<file path="config.mk">
export PLATFORM = asap7
export DESIGN_NAME = ps2_key_source_flat
export DESIGN_NICKNAME = d
export VERILOG_FILES = /design/src/rtl/ps2_key_source_if.sv /design/src/rtl/ps2_key_source.sv /design/src/flat_wrapper.sv
export SDC_FILE = /design/constraint.sdc
export NUM_CORES = 1
export LEC_CHECK = 0
export ABC_AREA = 1
export BUFFER_PORTS_ARGS = -buffer_cell BUFx2_ASAP7_75t_R
export CAP_MARGIN = 0
export CORE_MARGIN = 1
export CORE_UTILIZATION = 42
export CORNER = TC
export DETAILED_ROUTE_END_ITERATION = 6
export GPL_ROUTABILITY_DRIVEN = 0
export GPL_TIMING_DRIVEN = 0
export PLACE_DENSITY = 0.74
export SYNTH_ARGS = -nofsm -noshare
export SYNTH_HDL_FRONTEND = slang
export SYNTH_SLANG_ARGS = --single-unit
</file>
<file path="constraint.sdc">
# times in ps, capacitances in fF
create_clock -name clk -period 275 [get_ports clk]
set_input_delay 0 -clock clk [delete_from_list [all_inputs] [get_ports clk]]
set_output_delay 0 -clock clk [all_outputs]
set_load 1 [all_outputs]
</file>
<file path="src/rtl/ps2_key_source_if.sv">
// Key stream bundle: PS/2 pins in, kv/kd/kr pop handshake and error pulses.
// The slave side is the keyboard front end, the master side drives the pins and kr.
interface ps2_key_source_if;
    logic       ps2_clk;
    logic       ps2_data;
    logic       kr;
    logic       kv;
    logic [7:0] kd;
    logic       frame_err;
    logic       ovf;

    modport master (
        output ps2_clk, ps2_data, kr,
        input  kv, kd, frame_err, ovf
    );

    modport slave (
        input  ps2_clk, ps2_data, kr,
        output kv, kd, frame_err, ovf
    );
endinterface

</file>
<file path="src/rtl/ps2_key_source.sv">
// PS/2 device-to-host receiver with frame checking, optional break stripping
// and a small scan-code FIFO exposed as the kv/kd/kr key stream.
module ps2_key_source #(
    parameter int FIFO_DEPTH = 4,
    parameter int TIMEOUT    = 2000,
    parameter bit DROP_BREAK = 1'b1
) (
    input  logic            clk,
    input  logic            rst_n,
    ps2_key_source_if.slave bus
);
    localparam int AW = (FIFO_DEPTH > 1) ? $clog2(FIFO_DEPTH) : 1;
    localparam int CW = AW + 1;
    localparam int TW = $clog2(TIMEOUT + 1);
    localparam logic [TW-1:0] TO_LAST = TW'(TIMEOUT - 1);
    localparam logic [CW-1:0] FULL_CNT = CW'(FIFO_DEPTH);

    typedef enum logic {IDLE, RECV} state_t;

    state_t        state_q, state_d;
    logic          c_s1_q, c_s1_d, c_s2_q, c_s2_d, c_p_q, c_p_d;
    logic          d_s1_q, d_s1_d, d_s2_q, d_s2_d;
    logic [3:0]    bit_q, bit_d;
    logic [7:0]    sh_q, sh_d;
    logic          par_q, par_d;
    logic [TW-1:0] to_q, to_d;
    logic          push_q, push_d;
    logic [7:0]    pdata_q, pdata_d;
    logic          ferr_q, ferr_d;
    logic          ovf_q, ovf_d;
    logic          brk_q, brk_d;
    logic [7:0]    mem_q [FIFO_DEPTH];
    logic [7:0]    mem_d [FIFO_DEPTH];
    logic [AW-1:0] wp_q, wp_d, rp_q, rp_d;
    logic [CW-1:0] cnt_q, cnt_d;

    logic fall, din, good, pop, full, wr;

    assign fall = c_p_q & ~c_s2_q;
    assign din  = d_s2_q;
    assign full = (cnt_q == FULL_CNT);
    assign pop  = bus.kr & (cnt_q != '0);
    assign wr   = push_q & (~full | pop);

    always_comb begin
        c_s1_d  = bus.ps2_clk;
        c_s2_d  = c_s1_q;
        c_p_d   = c_s2_q;
        d_s1_d  = bus.ps2_data;
        d_s2_d  = d_s1_q;
        state_d = state_q;
        bit_d   = bit_q;
        sh_d    = sh_q;
        par_d   = par_q;
        to_d    = to_q;
        push_d  = 1'b0;
        pdata_d = pdata_q;
        ferr_d  = 1'b0;
        brk_d   = brk_q;
        good    = 1'b0;
        unique case (state_q)
            IDLE: begin
                to_d = '0;
                if (fall && !din) begin
                    state_d = RECV;
                    bit_d   = 4'd1;
                    sh_d    = '0;
                    par_d   = 1'b0;
                end
            end
            RECV: begin
                if (fall) begin
                    to_d = '0;
                    unique case (1'b1)
                        (bit_q <= 4'd8): begin
                            sh_d  = {din, sh_q[7:1]};
                            par_d = par_q ^ din;
                            bit_d = bit_q + 4'd1;
                        end
                        (bit_q == 4'd9): begin
                            par_d = par_q ^ din;
                            bit_d = 4'd10;
                        end
                        default: begin
                            state_d = IDLE;
                            bit_d   = 4'd0;
                            good    = din & par_q;
                            ferr_d  = ~good;
                        end
                    endcase
                end else if (to_q >= TO_LAST) begin
                    state_d = IDLE;
                    bit_d   = 4'd0;
                    to_d    = '0;
                    ferr_d  = 1'b1;
                end else begin
                    to_d = to_q + 1'b1;
                end
            end
            default: state_d = IDLE;
        endcase
        // E0 prefixes pass untouched; F0 arms a drop of the following byte.
        if (good) begin
            pdata_d = sh_q;
            if (!DROP_BREAK || sh_q == 8'hE0) begin
                push_d = 1'b1;
            end else if (brk_q) begin
                brk_d = 1'b0;
            end else if (sh_q == 8'hF0) begin
                brk_d = 1'b1;
            end else begin
                push_d = 1'b1;
            end
        end
    end

    always_comb begin
        mem_d = mem_q;
        wp_d  = wp_q;
        rp_d  = rp_q;
        ovf_d = push_q & full & ~pop;
        if (wr) begin
            mem_d[wp_q] = pdata_q;
            wp_d        = wp_q + 1'b1;
        end
        if (pop) begin
            rp_d = rp_q + 1'b1;
        end
        cnt_d = cnt_q + CW'(wr) - CW'(pop);
    end

    always_ff @(posedge clk or negedge rst_n) begin
        if (!rst_n) begin
            c_s1_q  <= 1'b1;
            c_s2_q  <= 1'b1;
            c_p_q   <= 1'b1;
            d_s1_q  <= 1'b1;
            d_s2_q  <= 1'b1;
            state_q <= IDLE;
            bit_q   <= '0;
            sh_q    <= '0;
            par_q   <= 1'b0;
            to_q    <= '0;
            push_q  <= 1'b0;
            pdata_q <= '0;
            ferr_q  <= 1'b0;
            ovf_q   <= 1'b0;
            brk_q   <= 1'b0;
            wp_q    <= '0;
            rp_q    <= '0;
            cnt_q   <= '0;
            for (int i = 0; i < FIFO_DEPTH; i++) begin
                mem_q[i] <= '0;
            end
        end else begin
            c_s1_q  <= c_s1_d;
            c_s2_q  <= c_s2_d;
            c_p_q   <= c_p_d;
            d_s1_q  <= d_s1_d;
            d_s2_q  <= d_s2_d;
            state_q <= state_d;
            bit_q   <= bit_d;
            sh_q    <= sh_d;
            par_q   <= par_d;
            to_q    <= to_d;
            push_q  <= push_d;
            pdata_q <= pdata_d;
            ferr_q  <= ferr_d;
            ovf_q   <= ovf_d;
            brk_q   <= brk_d;
            wp_q    <= wp_d;
            rp_q    <= rp_d;
            cnt_q   <= cnt_d;
            mem_q   <= mem_d;
        end
    end

    assign bus.kv        = (cnt_q != '0);
    assign bus.kd        = (cnt_q != '0) ? mem_q[rp_q] : 8'h00;
    assign bus.frame_err = ferr_q;
    assign bus.ovf       = ovf_q;
endmodule

</file>
<file path="src/flat_wrapper.sv">
// flat-port wrapper written by rule: the top's interface ports become plain ports
module ps2_key_source_flat 
#(
    parameter int FIFO_DEPTH = 4,
    parameter int TIMEOUT    = 2000,
    parameter bit DROP_BREAK = 1'b1
)
  (clk, rst_n, bus_ps2_clk, bus_ps2_data, bus_kr, bus_kv, bus_kd, bus_frame_err, bus_ovf);
  ps2_key_source_if bus_i ();
  input  logic clk;
  input  logic rst_n;
  input wire logic [$bits(bus_i.ps2_clk)-1:0] bus_ps2_clk;
  input wire logic [$bits(bus_i.ps2_data)-1:0] bus_ps2_data;
  input wire logic [$bits(bus_i.kr)-1:0] bus_kr;
  output wire logic [$bits(bus_i.kv)-1:0] bus_kv;
  output wire logic [$bits(bus_i.kd)-1:0] bus_kd;
  output wire logic [$bits(bus_i.frame_err)-1:0] bus_frame_err;
  output wire logic [$bits(bus_i.ovf)-1:0] bus_ovf;
  assign bus_i.ps2_clk = bus_ps2_clk;
  assign bus_i.ps2_data = bus_ps2_data;
  assign bus_i.kr = bus_kr;
  assign bus_kv = bus_i.kv;
  assign bus_kd = bus_i.kd;
  assign bus_frame_err = bus_i.frame_err;
  assign bus_ovf = bus_i.ovf;
  ps2_key_source #(.FIFO_DEPTH(FIFO_DEPTH), .TIMEOUT(TIMEOUT), .DROP_BREAK(DROP_BREAK)) u_core (.clk(clk), .rst_n(rst_n), .bus(bus_i));
endmodule
</file>
==> impl_metrics.toml, run 1 <==
[worst_setup_path]
cp.required_ps = 322
path_max_fanout = 10
endpoint_kind = "flop"
r2r_cells = 6
crit_path_start_kind = "flop"
crit_type = "flop to flop"
crit_arrival_ps = 314

[sta]
period_share_pct = 96.9
maxSlewViolCount = 0
hold_violations = 0
finalClockSkew_ps = 4.13
rsz0062_at_grt = "false"
setup_viol = 0
relSlewSlack_pct = 71.4
tns_ps = 0
period_minus_slack_ps = 267
worst_pin_slew_ps = 91.5
fmax_ghz = 3.75

[clock_network]
clock-root-buffer = "BUFx4"
cts_tree = "done"
cts_buffers = 9
clk_pin_slew_ps = 27
insertion_delay_ps = 65
clk_path_buf_depth = 2
clock-sinks = 81
htree_levels = 3

[power]
swShare_pct = 38.9
finalPower_uw = 965
p_seq_share_pct = 36.5
pwr-share-clk_pct = 22.8
p_int_uw = 590
vdd_drop_max_v = 0.00317
p_switching_uw = 375
powerDensity_nw_per_um2 = 13400
power_leakage_uw = 0.0542
combPwrFrac_pct = 40.7

[final_layout]
layout.nets = 529
drive_above_1_share_pct = 24.2
antenna_cells = 0
fillers = 711
final_util_pct = 50.9
syn2layout_area_growth_pct = 19.7

[route]
drt_iter0_drc = 74
wl_per_cell_um = 1.52
viasPerCell = 6.02
firstDrtPassIters = 4
drc = 0
drt_wl_total_um = 939
antenna_left = 0
vias = 3710

[global_route]
grt_pass1_wl_um = 1650
grt_max_degree = 39
overflow = 0
grt_pass1_vias = 3682
track_usage_pct = 6.38

[logic_synthesis]
synth_seq_cells = 81
yosysUniqueCellTypes = 28
syn_area_per_cell_sq_um = 0.154
postSynthCellCount = 392
synth_seq_area_share_pct = 50.9
yosysWarningCount = 1
synthesis.area_sq_um = 60.3
synth.area.top_cells = "DFFASRHQNx1 51%, AOI21x1 6.2%, NOR2x1 5.7%"
yosys.area.top_type_share_pct = 50.9
synth_top_cell_by_area = "DFFASRHQNx1"
ys.flop_type = "DFFASRHQNx1"
postSynth.asyncResetShare_pct = 100

[status]
outcome = "complete, no violations"

[die]
start_util_pct = 42.5
io_pins = 16
rows = 44
core_area_sq_um = 142
die-area_sq_um = 195
die_w_um = 14.0
die_h_um = 14.0

[place]
hpwl_um = 699
port_buffers = 15

[min_path]
hold-path-cell-count = 5
hp-class = "input port to flop"

[run]
max_cap_viol_count = 0
-- path summary, 6_finish.rpt --
kind,slack [ps],end,from
max in group asynchronous,127,u_core.d_s1_q,rst_n
min in group asynchronous,13,u_core.mem_q[17],rst_n
worst max-delay path,8,u_core.push_q,u_core.bit_q[1]
worst min register to register,45,u_core.d_s2_q,u_core.d_s1_q
worst min-delay path,4,u_core.cnt_q[0],bus_kr
worst max register to register,8,u_core.push_q,u_core.bit_q[1]
-- kinds of logic after synthesis --
logic type,Yosys count,synth area share [%]
and+or+nand+nor,119,19.6
adders and majority gates,1,0.339
DFF,81,50.9
other,1,0.0726
xor gates and xnor gates,10,2.66
buffers and inverters,65,6.51
AOI/OAI and AO/OA,115,19.9
-- cells in the mapped netlist, types with 2 or more instances --
| cell type | count |
|---|---|
| AND2x2 | 4 |
| AND3x1 | 7 |
| AO21x1 | 37 |
| AOI21x1 | 32 |
| BUFx2 | 6 |
| BUFx6f | 6 |
| DFFASRHQNx1 | 81 |
| INVx1 | 49 |
| INVx2 | 2 |
| NAND2x1 | 35 |
| NAND2x2 | 8 |
| NAND3x1 | 2 |
| NOR2x1 | 39 |
| NOR2x2 | 5 |
| NOR3x1 | 4 |
| OA21x2 | 25 |
| OAI21x1 | 21 |
| OR3x1 | 3 |
| OR4x1 | 8 |
| XOR2x2 | 10 |
-- cell usage in the layout, fill, tap and decap left out, drive strengths merged --
cell | netlist | routed
DFFASRHQN | 81 | 81
TIEHI | 1 | 81
BUF | 13 | 63
INV | 52 | 57
NOR2 | 44 | 44
NAND2 | 43 | 43
AO21 | 37 | 37
AOI21 | 32 | 32
OA21 | 25 | 25
OAI21 | 21 | 21
XOR2 | 10 | 10
OR4 | 8 | 8
AND3 | 8 | 8
AND2 | 5 | 5
NOR3 | 4 | 4
OR3 | 3 | 3
NAND3 | 2 | 2
AND5 | 1 | 1
AND4 | 1 | 1
FA | 1 | 1
CKINVDC | 0 | 1
-- through the flow --
| stage | worst slack (ps) | cell area [sq um] | std cells | hold slack, ps |
|---|---|---|---|---|
| after detailed placement | -40.5 | 68.2 | 577 | 3.43 |
| after global placement | -33.6 | 67.4 | 575 | 5.62 |
| final | 8.46 | 72.2 | 616 | 4.06 |
| after CTS | 0.547 | 72.0 | 615 | 2.28 |
| after floorplan | -17.8 | 63.8 | 472 | -26.7 |
| after global routing | 0.116 | 72.2 | 616 | 2.30 |
-- metal layers --
layer  track usage [%]  vias up  part of all wire (%)  wire length, um
M7                   0        -                     0                0
M6                   0        0                     0                0
M5                1.51        0                   1.3               12
M4                2.14       17                   7.2               68
M3                13.8      140                    55              514
M2                13.4     2108                    37              343
M1                   -     1445                     -                -
-- sequential cells by signal, indices dropped and copies added (netlist names), 2 cells and up --
name / count
u_core.to_q: 11
u_core.sh_q: 8
u_core.bit_q: 4
u_core.wp_q: 2
u_core.rp_q: 2
u_core.mem_q: 32
u_core.pdata_q: 8
u_core.cnt_q: 3
-- worst max-delay path, stage by stage, from the launching register on --
cell and delay [ps]:
DFFASRHQNx1 85, INVx1 22, OA21x2 32, NAND2x2 13, NOR2x2 34, BUFx6f 32
AND3x2 29
-- power groups by stage --
| stage | registers [uW] | logic [uW] | clock network [uW] |
|---|---|---|---|
| 3_5_place_dp | 366 | 366 | 0 |
| 6_report | 353 | 393 | 220 |
| 2_1_floorplan | 362 | 296 | 0 |
| 3_3_place_gp | 365 | 357 | 0 |
| 5_1_grt | 355 | 414 | 234 |
| 4_1_cts | 353 | 395 | 225 |
-- area by class of cell --
| cell class | instances | area (sq um) | area share, % |
|---|---|---|---|
| flip-flops and latches | 81 | 30.7 | 42.6 |
| inverters | 52 | 2.41 | 3.33 |
| tie cells | 81 | 3.54 | 4.91 |
| well taps | 88 | 2.57 | 3.56 |
| plain buffers | 12 | 1.63 | 2.26 |
| repair buffers | 41 | 3.76 | 5.21 |
| clock buffers | 10 | 1.12 | 1.56 |
| clock inverters | 6 | 0.802 | 1.11 |
| multi-input cells | 245 | 25.6 | 35.5 |
-- repair_timing --
action,in CTS,in global routing
endpoints found under the setup margin,17,23
pin swaps,1,2
hold buffers,18,0
setup buffers,4,2
resized for setup,7,4
endpoints found under the hold margin,58,0
(Power assumes the default switching activity.)
==> run 2: changes to the inputs <==
ABC_AREA = default   (was 1)
==> run 2 against run 1 <==
  * Clock-buffer cell count up 1
  * Register-to-register slack about the same
  * Non-clock buffer count up 16
  * Cell count down 0.16%
  * Critical path depth down 2
  * Final area up 1.4%
  * Synthesized cell count down 3.1%
  * Die area down 0.14%
  * Area after synthesis down 0.17%
  * Clock power about the same
  * Flip-flop and latch count unchanged
  * Critical path type unchanged
==> impl_metrics.toml, run 2 <==
[die]
io_pins = 16
die_h_um = 14.0
core_area_sq_um = 142
die_w_um = 14.0
die-area_sq_um = 195
start_util_pct = 42.5
rows = 44

[worst_setup_path]
crit_arrival_ps = 316
rrSetupSlack_ps = 7
crit_start = "u_core.to_q[2]"
endpoint_kind = "flop"
cp.required_ps = 323
crit_path_start_kind = "flop"
path_max_fanout = 4
reg2reg_from = "u_core.to_q[2]"
r2r-end = "u_core.to_q[9]"
r2r_cells = 4
crit_type = "flop to flop"

[clock_network]
insertion_delay_ps = 64
htree_levels = 3
clock-root-buffer = "BUFx4"
clk_pin_slew_ps = 26
clock-sinks = 81
clk_path_buf_depth = 2
cts_buffers = 9
cts_tree = "done"

[logic_synthesis]
synth_top_cell_by_area = "DFFASRHQNx1"
postSynthCellCount = 380
yosysWarningCount = 1
synth.area.top_cells = "DFFASRHQNx1 51%, AOI21x1 8.9%, AND3x1 5.8%"
post_synth_most_frequent_cells = "81 x DFFASRHQNx1, 46 x AOI21x1, 40 x AND3x1, 36 x INVx1, 32 x NAND2x1"
yosysUniqueCellTypes = 37
synth.most_common_cell = "DFFASRHQNx1"
postSynth.asyncResetShare_pct = 100
synth_seq_cells = 81
yosys.area.top_type_share_pct = 51.0
ys.flop_type = "DFFASRHQNx1"
syn_area_per_cell_sq_um = 0.158
synth_seq_area_share_pct = 51.0
synthesis.area_sq_um = 60.2

[route]
wl_per_cell_um = 1.71
drt_wl_total_um = 1050
viasPerCell = 6.47
drc = 0
firstDrtPassIters = 4
drt_iter0_drc = 83
antenna_left = 0
vias = 3980

[sta]
relSlewSlack_pct = 73.3
period_share_pct = 97.4
hold_violations = 0
rsz0062_at_grt = "true"
tns_ps = 0
fmax_ghz = 3.74
setup_viol = 0
worst_pin_slew_ps = 85.4
worst_slack_ps = 7.27
finalClockSkew_ps = 4.05
maxSlewViolCount = 0
period_minus_slack_ps = 268

[global_route]
overflow = 0
grt_pass1_vias = 3789
grt_max_degree = 40
track_usage_pct = 6.95
grt_pass1_wl_um = 1760

[final_layout]
seqCellArea_sq_um = 30.7
syn2layout_area_growth_pct = 21.6
reg_top3 = "u_core.mem_q (32), u_core.to_q (11)"
antenna_cells = 0
final_cell_mix = "81 x DFFASRHQNx1, 81 x TIEHIx1, 46 x AOI21x1, 41 x BUFx2, 40 x AND3x1"
fillers = 678
top_register = "u_core.mem_q"
multi_input_area_sq_um = 26.3
drive_above_1_share_pct = 32.6
largest_reg_flops = 32
layout.nets = 528

[status]
outcome = "complete, no violations"

[min_path]
hp-class = "input port to async pin"

[place]
hpwl_um = 754
port_buffers = 15
place_ws_ps = -25.2

[power]
power_leakage_uw = 0.0549
powerDensity_nw_per_um2 = 16800
vdd_drop_max_v = 0.00448

[run]
max_cap_viol_count = 0
-- run 2: changes by cell type after synthesis, sizes merged, moves of 5 or more --
cell and delta:
NOR2 -39, AND3 +32, AO21 -31, OA211 +24, OAI21 -17, INV -15, AOI21 +14, NAND2 -9
AND2 +7, XOR2 -7, BUF +5, OR5 +5, XNOR2 +5
-- run 2: how the worst max path moves through the flow --
stage / to
5_1_grt: bus_kd[4]
6_report: u_core.to_q[9]
2_1_floorplan: u_core.to_q[9]
3_3_place_gp: u_core.mem_q[29]
3_5_place_dp: u_core.mem_q[29]
4_1_cts: bus_kd[3]
-- run 2: final cells by class --
type | count | area share, %
plain buffers | 18 | 2.63
clock buffers | 11 | 1.77
clock inverters | 5 | 0.618
inverters | 37 | 2.25
multi-input cells | 243 | 36.0
flip-flops and latches | 81 | 42.0
well taps | 88 | 3.51
tie cells | 81 | 4.84
repair buffers | 51 | 6.47
-- run 2: where the power goes --
part	internal (uW)	total [uW]	switching [uW]
clock	95.7	221	125
sequential	401	486	85.2
combinational	277	522	245
total	774	1230	455
-- run 2: per-layer routing --
layer | track usage, % | up-vias | wire, um
M1 | - | 1525 | -
M4 | 2.19 | 13 | 72
M2 | 14.9 | 2281 | 391
M5 | 1.64 | 0 | 14
M3 | 15.0 | 161 | 574
M7 | 0 | - | 0
M6 | 0 | 0 | 0
-- run 2: repair_timing --
| item | in CTS | in global routing |
|---|---|---|
| pin swaps | 3 | 0 |
| gates resized for setup | 7 | 7 |
| hold buffers | 19 | 0 |
| endpoints found under the setup margin | 27 | 17 |
| hold endpoints to repair | 88 | 0 |
| setup buffers | 9 | 6 |
-- run 2: kinds of logic after synthesis --
logic type,synth area share [%]
simple gates,18.0
buf+inv,5.31
compound gates,23.1
fa+ha+maj,0.339
other cells,0.0727
xor+xnor,2.13
flops,51.0
-- run 2: stage by stage --
| step | hold slack, ps | util, % | instances | area (sq um) | power (uW) |
|---|---|---|---|---|---|
| floorplan | -26.7 | - | 460 | 63.7 | 866 |
| global placement | 5.51 | 47.5 | 563 | 67.3 | 948 |
| detailed placement | -3.81 | 48.0 | 565 | 68.1 | 958 |
| CTS | 3.06 | 51.0 | 609 | 72.3 | 1200 |
| global route | 3.12 | 51.6 | 615 | 73.2 | 1270 |
| finish | 4.87 | 51.6 | 615 | 73.2 | 1230 |
-- run 2: critical path, cell delays in order, from the launching register on --
cell and delay, ps:
DFFASRHQNx1 76, OR5x1 57, OR5x1 60, XOR2x2 40, AND2x4 18
==> run 3: changes to the inputs <==
PLACE_DENSITY = 0.72   (was 0.74)
RECOVER_POWER = 25   (was default)
clock period = 270 ps   (was 275 ps; I/O delays follow)
==> run 3 against run 2 <==
  * First-iteration DRC count up 9.6%
  * Critical path depth up 2
  * Fmax up 1.3%
  * Setup slack worse by 1.7 ps
  * Critical path type unchanged
  * Largest cell class unchanged
==> impl_metrics.toml, run 3 (synthesis results as in run 2) <==
[clock_network]
insertion_delay_ps = 65
clock-root-buffer = "BUFx4"
clk_path_buf_depth = 2
clk_pin_slew_ps = 25
htree_levels = 3
clock-sinks = 81
cts_tree = "done"
cts_buffers = 9

[route]
dr.max_layer_used = "M5"
antenna_left = 0
wl_m2_um = 387
drt_iter0_drc = 91
vias = 4008
routed-wl-m3_um = 571
firstDrtPassIters = 3
wl_per_cell_um = 1.70
viasPerCell = 6.46
drc = 0
m4WireLength_um = 80
drt_wl_total_um = 1050

[final_layout]
fillers = 718
reg_top3 = "u_core.mem_q (32), u_core.to_q (11)"
final_cell_mix = "81 x DFFASRHQNx1, 81 x TIEHIx1, 46 x AOI21x1, 43 x BUFx2, 40 x AND3x1"
top_register = "u_core.mem_q"
syn2layout_area_growth_pct = 21.7
antenna_cells = 0
layout.nets = 533
final_area_sq_um = 73.2
largest_reg_flops = 32
stdcell_count = 620
drive_above_1_share_pct = 33.5

[place]
placed_area_sq_um = 68.1
hpwl_um = 745
port_buffers = 15
place_inst = 565

[global_route]
overflow = 0
grt_pass1_wl_um = 1750
grt_max_degree = 44
track_usage_pct = 6.91
grt_pass1_vias = 3728

[sta]
rsz0062_at_grt = "true"
period_minus_slack_ps = 264
tns_ps = 0
hold_violations = 0
period_share_pct = 97.9
relSlewSlack_pct = 35.3
finalClockSkew_ps = 4.30
worst_pin_slew_ps = 207
maxSlewViolCount = 0
setup_viol = 0
fmax_ghz = 3.78

[worst_setup_path]
r2r_cells = 6
crit_type = "flop to flop"
cp.required_ps = 318
reg2reg_from = "u_core.bit_q[1]"
endpoint = "u_core.pdata_q[6]"
endpoint_kind = "flop"
crit_start = "u_core.bit_q[1]"
crit_path_start_kind = "flop"
crit_arrival_ps = 312
rrSetupSlack_ps = 6
r2r-end = "u_core.pdata_q[6]"
path_max_fanout = 10

[die]
io_pins = 16
die_h_um = 14.0
rows = 44
die-area_sq_um = 195
core_area_sq_um = 142
die_w_um = 14.0
start_util_pct = 42.5

[power]
powerDensity_nw_per_um2 = 17300
finalPower_uw = 1260
vdd_drop_max_v = 0.00403
power_leakage_uw = 0.0547

[status]
outcome = "complete, no violations"

[run]
max_cap_viol_count = 0

[min_path]
hp-class = "input port to async pin"
[run 3: where the power goes]
part           internal [uW]  leakage, uW  switching (uW)
Combinational            292       0.0379             252
Sequential               409       0.0146            84.8
Clock                   99.9      0.00220             128
[run 3: area by class of cell]
class | count | area [sq um] | share of cell area, %
sequential | 81 | 30.7 | 41.9
clock inverter | 5 | 0.437 | 0.597
tap | 88 | 2.57 | 3.50
inverter | 37 | 1.66 | 2.27
timing repair buffer | 56 | 4.81 | 6.57
tie | 81 | 3.54 | 4.84
multi-input combinational | 243 | 26.4 | 36.0
buffer | 18 | 1.82 | 2.49
clock buffer | 11 | 1.33 | 1.81
[run 3: critical path, stage by stage, from the launching register on]
cell,delay (ps)
DFFASRHQNx1,63
BUFx6f,26
AO21x2,33
OR5x2,61
BUFx6f,26
NAND2x1,12
OA21x2,24
[run 3: worst min-delay path by stage]
stage                      start              end  slack, ps  cells after the start
floorplan                  rst_n     u_core.c_p_d        -27                      0
global placement    bus_ps2_data    u_core.d_s1_q          6                      1
detailed placement         rst_n  u_core.cnt_q[2]         -3                      1
CTS                        rst_n   u_core.rp_q[0]          2                      6
global route               rst_n  u_core.cnt_q[2]          2                      6
finish                     rst_n  u_core.cnt_q[2]          3                      6
[run 3: stage by stage]
stage	setup slack [ps]	utilization (%)	hold WS (ps)
2_1_floorplan	-0.185	-	-26.7
3_3_place_gp	-23.6	47.5	5.51
6_report	5.59	51.7	3.36
5_1_grt	-1.47	51.7	2.13
4_1_cts	0.839	51.5	2.31
3_5_place_dp	-29.4	48.0	-3.34
[run 3: routing by layer]
metal	up-vias	GRT usage, %
M1	1535	-
M2	2268	14.8
M3	188	14.7
M4	17	2.63
M5	0	1.39
M6	0	0
M7	-	0
[run 3: what timing repair did]
action | in CTS | in global routing
endpoints found under the hold margin | 88 | 0
hold buffers | 20 | 0
endpoints found under the setup margin | 33 | 24
gates resized for setup | 10 | 10
gates cloned | 1 | 0
pin swaps | 3 | 2
setup buffers | 14 | 4
